`src/rtl/uart_boot_loader.sv`:
```
// UART (8N1) boot loader: receives a framed program image, writes it into instruction
// memory word by word and releases the core once length and checksum have been verified.
module uart_boot_loader #(
  parameter int unsigned CLK_FREQ  = 100000000,
  parameter int unsigned BAUD      = 115200,
  parameter int unsigned MEM_WORDS = 1024,
  parameter int unsigned ADDR_W    = 10
) (
  input  logic              CLK100MHZ,
  input  logic              CPU_RESETN,
  input  logic              uart_txd_in,
  output logic              mem_we,
  output logic [ADDR_W-1:0] mem_addr,
  output logic [31:0]       mem_wdata,
  output logic              cpu_hold,
  output logic              boot_done,
  output logic              boot_err
);

  localparam int unsigned ClksPerBit = CLK_FREQ / BAUD;
  localparam int unsigned TimerW     = $clog2(ClksPerBit + 1);
  localparam logic [TimerW-1:0] BitEnd  = TimerW'(ClksPerBit - 1);
  localparam logic [TimerW-1:0] HalfEnd = TimerW'(ClksPerBit / 2 - 1);
  localparam logic [16:0] MemWords = 17'(MEM_WORDS);
  localparam logic [7:0]  Magic    = 8'hB0;

  typedef enum logic [1:0] {StRxIdle, StRxStart, StRxData, StRxStop} rx_state_e;
  typedef enum logic [2:0] {
    StWaitMagic, StLenLo, StLenHi, StData, StCsum, StDone, StError
  } frame_state_e;

  logic              rx_meta_q, rx_sync_q;
  rx_state_e         rx_state_q, rx_state_d;
  logic [TimerW-1:0] timer_q, timer_d;
  logic [2:0]        bit_idx_q, bit_idx_d;
  logic [7:0]        shift_q, shift_d;
  logic              byte_vld_q, byte_vld_d;
  logic              rx_err_q, rx_err_d;

  frame_state_e      frame_q, frame_d;
  logic [15:0]       len_q, len_d;
  logic [ADDR_W:0]   word_cnt_q, word_cnt_d;
  logic [1:0]        byte_cnt_q, byte_cnt_d;
  logic [7:0]        csum_q, csum_d;
  logic [23:0]       wbuf_q, wbuf_d;
  logic              mem_we_q, mem_we_d;
  logic [ADDR_W-1:0] mem_addr_q, mem_addr_d;
  logic [31:0]       mem_wdata_q, mem_wdata_d;
  logic              cpu_hold_q, boot_done_q, boot_err_q;

  // Byte receiver; shift_q holds the assembled byte while byte_vld_q is high.
  always_comb begin
    rx_state_d = rx_state_q;
    timer_d    = timer_q + 1'b1;
    bit_idx_d  = bit_idx_q;
    shift_d    = shift_q;
    byte_vld_d = 1'b0;
    rx_err_d   = 1'b0;
    unique case (rx_state_q)
      StRxIdle: begin
        timer_d = '0;
        if (!rx_sync_q) rx_state_d = StRxStart;
      end
      StRxStart: begin
        if (timer_q == HalfEnd) begin
          timer_d    = '0;
          bit_idx_d  = '0;
          rx_state_d = rx_sync_q ? StRxIdle : StRxData;
        end
      end
      StRxData: begin
        if (timer_q == BitEnd) begin
          timer_d   = '0;
          shift_d   = {rx_sync_q, shift_q[7:1]};
          bit_idx_d = bit_idx_q + 1'b1;
          if (bit_idx_q == 3'd7) rx_state_d = StRxStop;
        end
      end
      StRxStop: begin
        if (timer_q == BitEnd) begin
          timer_d    = '0;
          byte_vld_d = rx_sync_q;
          rx_err_d   = !rx_sync_q;
          rx_state_d = StRxIdle;
        end
      end
      default: rx_state_d = StRxIdle;
    endcase
  end

  // Frame parser and memory write port.
  always_comb begin
    frame_d     = frame_q;
    len_d       = len_q;
    word_cnt_d  = word_cnt_q;
    byte_cnt_d  = byte_cnt_q;
    csum_d      = csum_q;
    wbuf_d      = wbuf_q;
    mem_we_d    = 1'b0;
    mem_addr_d  = mem_addr_q;
    mem_wdata_d = mem_wdata_q;
    // A completed boot is final; a framing error anywhere else aborts the load.
    if (rx_err_q && frame_q != StDone) begin
      frame_d = StError;
    end else if (byte_vld_q) begin
      unique case (frame_q)
        StWaitMagic: if (shift_q == Magic) frame_d = StLenLo;
        StLenLo: begin
          len_d[7:0] = shift_q;
          frame_d    = StLenHi;
        end
        StLenHi: begin
          len_d[15:8] = shift_q;
          if ({shift_q, len_q[7:0]} == 16'd0 || {1'b0, shift_q, len_q[7:0]} > MemWords) begin
            frame_d = StError;
          end else begin
            word_cnt_d = '0;
            byte_cnt_d = '0;
            csum_d     = '0;
            frame_d    = StData;
          end
        end
        StData: begin
          csum_d     = csum_q ^ shift_q;
          wbuf_d     = {shift_q, wbuf_q[23:8]};
          byte_cnt_d = byte_cnt_q + 1'b1;
          if (byte_cnt_q == 2'd3) begin
            mem_we_d    = 1'b1;
            mem_addr_d  = word_cnt_q[ADDR_W-1:0];
            mem_wdata_d = {shift_q, wbuf_q};
            word_cnt_d  = word_cnt_q + 1'b1;
            if (17'(word_cnt_q) == 17'(len_q) - 17'd1) frame_d = StCsum;
          end
        end
        StCsum: frame_d = (shift_q == csum_q) ? StDone : StError;
        default: ;
      endcase
    end
  end

  always_ff @(posedge CLK100MHZ or negedge CPU_RESETN) begin
    if (!CPU_RESETN) begin
      rx_meta_q   <= 1'b1;
      rx_sync_q   <= 1'b1;
      rx_state_q  <= StRxIdle;
      timer_q     <= '0;
      bit_idx_q   <= '0;
      shift_q     <= '0;
      byte_vld_q  <= 1'b0;
      rx_err_q    <= 1'b0;
      frame_q     <= StWaitMagic;
      len_q       <= '0;
      word_cnt_q  <= '0;
      byte_cnt_q  <= '0;
      csum_q      <= '0;
      wbuf_q      <= '0;
      mem_we_q    <= 1'b0;
      mem_addr_q  <= '0;
      mem_wdata_q <= '0;
      cpu_hold_q  <= 1'b1;
      boot_done_q <= 1'b0;
      boot_err_q  <= 1'b0;
    end else begin
      rx_meta_q   <= uart_txd_in;
      rx_sync_q   <= rx_meta_q;
      rx_state_q  <= rx_state_d;
      timer_q     <= timer_d;
      bit_idx_q   <= bit_idx_d;
      shift_q     <= shift_d;
      byte_vld_q  <= byte_vld_d;
      rx_err_q    <= rx_err_d;
      frame_q     <= frame_d;
      len_q       <= len_d;
      word_cnt_q  <= word_cnt_d;
      byte_cnt_q  <= byte_cnt_d;
      csum_q      <= csum_d;
      wbuf_q      <= wbuf_d;
      mem_we_q    <= mem_we_d;
      mem_addr_q  <= mem_addr_d;
      mem_wdata_q <= mem_wdata_d;
      cpu_hold_q  <= (frame_d != StDone);
      boot_done_q <= (frame_d == StDone);
      boot_err_q  <= (frame_d == StError);
    end
  end

  assign mem_we    = mem_we_q;
  assign mem_addr  = mem_addr_q;
  assign mem_wdata = mem_wdata_q;
  assign cpu_hold  = cpu_hold_q;
  assign boot_done = boot_done_q;
  assign boot_err  = boot_err_q;

endmodule
```
`config.mk`:
```
export PLATFORM = ihp-sg13g2
export DESIGN_NAME = uart_boot_loader
export DESIGN_NICKNAME = d
export VERILOG_FILES = /design/src/rtl/uart_boot_loader.sv
export SDC_FILE = /design/constraint.sdc
export NUM_CORES = 1
export LEC_CHECK = 0
export BUFFER_PORTS_ARGS = -buffer_cell sg13g2_buf_2
export CAP_MARGIN = 20
export CORE_ASPECT_RATIO = 0.5
export CORE_MARGIN = 25
export CORE_UTILIZATION = 40
export CTS_BUF_LIST = sg13g2_buf_4 sg13g2_buf_8
export DETAILED_ROUTE_END_ITERATION = 12
export PLACE_DENSITY_LB_ADDON = 0.08
export SYNTH_ARGS = -nofsm -noshare
export SYNTH_HDL_FRONTEND = slang
export SYNTH_SLANG_ARGS = --single-unit
export TNS_END_PERCENT = 10
```
`constraint.sdc`:
```
create_clock -name CLK100MHZ -period 2.1 [get_ports CLK100MHZ]
set_input_delay 0.21 -clock CLK100MHZ [delete_from_list [all_inputs] [get_ports CLK100MHZ]]
set_output_delay 0.21 -clock CLK100MHZ [all_outputs]
set_load 0.01 [all_outputs]
```
==> results.json <==
{
  "status": "complete, but fails checks",
  "violations": "fanout limit",
  "r2r-end": "csum_q[2]",
  "rsz0062_at_grt": "false",
  "well_tap_count": 0,
  "drv_cap": 0,
  "syn_area_mm2": 0.01170,
  "gp_congestion": 0.4794,
  "gr-total-overflow": 0,
  "fin_tns_setup_ns": 0,
  "reg2regPathDepth": 6,
  "wl_metal3_um": 10300,
  "clk_path_buf_depth": 3,
  "port_buffers": 48,
  "ys.flop_type": "dfrbpq_1",
  "yosysUniqueCellTypes": 36,
  "min_path_type": "flip-flop to flip-flop",
  "clk_latency_ns": 0.30,
  "drive_gt1_share_pct": 15.96,
  "routed_wirelength_um": 20950,
  "final.setup.worst_slack_ns": 0.3169,
  "rows": 31,
  "dp_cells": 668,
  "ys_top_cells_by_area": "dfrbpq_1 (57%), mux2_1 (9.0%), o21ai_1 (5.8%)",
  "worstSetupPathType": "flip-flop to flip-flop",
  "ant_nets": 0,
  "startpoint_type": "flip-flop",
  "yosysTopAreaCell": "dfrbpq_1",
  "core_area_mm2": 0.02824,
  "layout.area.seq_mm2": 0.006711,
  "via_per_inst": 6.249,
  "io_pins": 49,
  "synthTopCellsByCount": "dfrbpq_1 (137), o21ai_1 (75), mux2_1 (58), nand2_1 (58), nor2_1 (32)",
  "place.detailed.hpwl_um": 15220,
  "drc_errors": 0,
  "wl_metal2_um": 10410,
  "wl_per_cell_um": 28.82,
  "post-place-ws_ns": 0.3635,
  "vias": 4543,
  "die_h_um": 170.9,
  "first_pass_iters": 4,
  "die_width_um": 291.9,
  "post-cts-setup-buffers": 0,
  "hold_path_end": "rx_sync_q",
  "dieArea_mm2": 0.04989,
  "clk_pin_slew_worst_paths_ns": 0.02,
  "cts_buffers": 49,
  "synth-seq-cells": 137,
  "r2r_setup_slack_ns": 0.32,
  "fmax_ghz": 0.5608,
  "fillers": 1613,
  "slew_headroom_pct": 82.51,
  "required_ns": 2.26,
  "grt_max_degree": 17,
  "cp-end-kind": "flip-flop",
  "min-delay-start": "rx_meta_q",
  "crit_fanout": 8,
  "cts_root_buffer": "buf_8",
  "whs_path_depth": 0,
  "cts_num_sinks": 137,
  "htree_levels": 5,
  "drt-initial-drc-count": 213,
  "finalCriticalPeriod_ns": 1.783,
  "area_growth_pct": 13.96,
  "cts_tree": "built",
  "grt_pass1_wl_um": 33440,
  "final_cells": 727,
  "yosys.area.top_type_share_pct": 57.37,
  "peakVddDrop_uv": 5813,
  "final_nets": 723,
  "p_leak_nw": 1011,
  "yosysSeqAreaShare_pct": 57.37,
  "startpoint": "len_q[0]",
  "finalCritPeriodShare_pct": 84.91,
  "track_usage_pct": 5.760,
  "antennaDiodeCount": 0,
  "antenna_found_initial": 0,
  "multi_input_area_mm2": 0.004311,
  "yosysWarningCount": 1,
  "hold_viol_final": 0,
  "p_per_area_mw_per_mm2": 474.2,
  "synth_most_common_cell": "dfrbpq_1",
  "crit_arrival_ns": 1.94,
  "skew_ns": 0.008146,
  "grt_pass1_vias": 4881,
  "syn-num-nets": 603,
  "initial_core_util_pct": 41.43,
  "tightest_slew_ns": 0.4386,
  "syn_inst": 600,
  "syn_area_per_cell_um2": 19.50,
  "setup_viol_count_final": 0,
  "drv_fanout": 1,
  "r2r_start": "len_q[0]",
  "route.metal4.wl_um": 200,
  "maxSlewViolCount": 0
}
-- per-layer routing --
layer | vias to the layer above | GRT usage (%) | share of wire (%)
Metal5 | - | 0 | 0.19
Metal4 | 2 | 0.01767 | 0.95
Metal3 | 46 | 10.47 | 49
Metal2 | 2072 | 12.77 | 50
Metal1 | 2423 | - | -
-- worst max-delay path, stage by stage, from the launching register on --
cell	delay (ns)
dfrbpq_1	0.23
nor4_2	0.22
nand3_1	0.29
a221oi_1	0.46
buf_1	0.28
o21ai_1	0.11
o21ai_1	0.06
-- final cells by class --
type                    count  share of cell area [%]
flip-flops and latches    137                   50.34
clock buffers              49                   8.669
inverters                  28                   1.157
repair buffers            113                   7.131
multi-input cells         391                   32.34
clock inverters             9                  0.3674
-- worst max path at each step --
stage                          to  slack [ns]  cells past startpoint
floorplan           word_cnt_q[8]        0.85                      9
global placement        csum_q[5]        0.45                      7
detailed placement      csum_q[6]        0.36                      6
CTS                     csum_q[2]        0.35                      6
global route            csum_q[2]        0.13                      6
finish                  csum_q[2]        0.32                      6
-- cell usage in the layout (no fill, tap or decap), drive strengths merged, types with 10 or more instances in the layout --
| cell type | netlist | layout |
|---|---|---|
| nand3 | 20 | 20 |
| nor3 | 20 | 20 |
| nor4 | 13 | 13 |
| inv | 28 | 37 |
| mux2 | 58 | 58 |
| and2 | 10 | 10 |
| o21ai | 75 | 75 |
| nand2 | 60 | 60 |
| a21oi | 13 | 13 |
| xor2 | 15 | 15 |
| xnor2 | 13 | 13 |
| buf | 44 | 161 |
| nand2b | 11 | 11 |
| nor2 | 33 | 33 |
| dfrbpq | 137 | 137 |
-- metrics by stage --
stage	area (um2)	power [mW]	hold slack, ns	utilization [%]
after floorplan	11700	3.701	0.1836	-
after global placement	12110	3.761	0.1879	42.89
after detailed placement	12110	3.762	0.1924	42.89
after CTS	13320	6.366	0.003179	47.16
after global routing	13330	6.526	0.2060	47.22
final	13330	6.322	0.1969	47.22
-- flip-flops by register name, summed over array words and instances (netlist names), 3 cells and up --
signal and cells:
wbuf_q 24, word_cnt_q 11, mem_addr 10, timer_q 10, mem_wdata 32, bit_idx_q 3
csum_q 8, frame_q 3, len_q 16, shift_q 8
-- what timing repair did --
item	4_1_cts	5_1_grt
hold buffers	0	1
gates resized for setup	0	0
endpoints found under the hold margin	0	1
-- cell families (layout without fill, tap and decap cells) --
| group | after synthesis | in the layout | synth area share [%] |
|---|---|---|---|
| compound gates | 99 | 99 | 8.080 |
| xor+xnor | 28 | 28 | 3.474 |
| buf+inv | 72 | 199 | 5.785 |
| flops | 137 | 137 | 57.37 |
| mux | 58 | 58 | 8.995 |
| simple gates | 206 | 206 | 16.30 |
-- report_power, final --
group / internal [mW] / total, mW / switching (mW)
combinational: 0.0405 / 0.102 / 0.0617
sequential: 3.60 / 3.63 / 0.0336
clock: 1.72 / 2.59 / 0.873
total: 5.35 / 6.32 / 0.968
No activity file was read; power rests on OpenSTA's default activity.
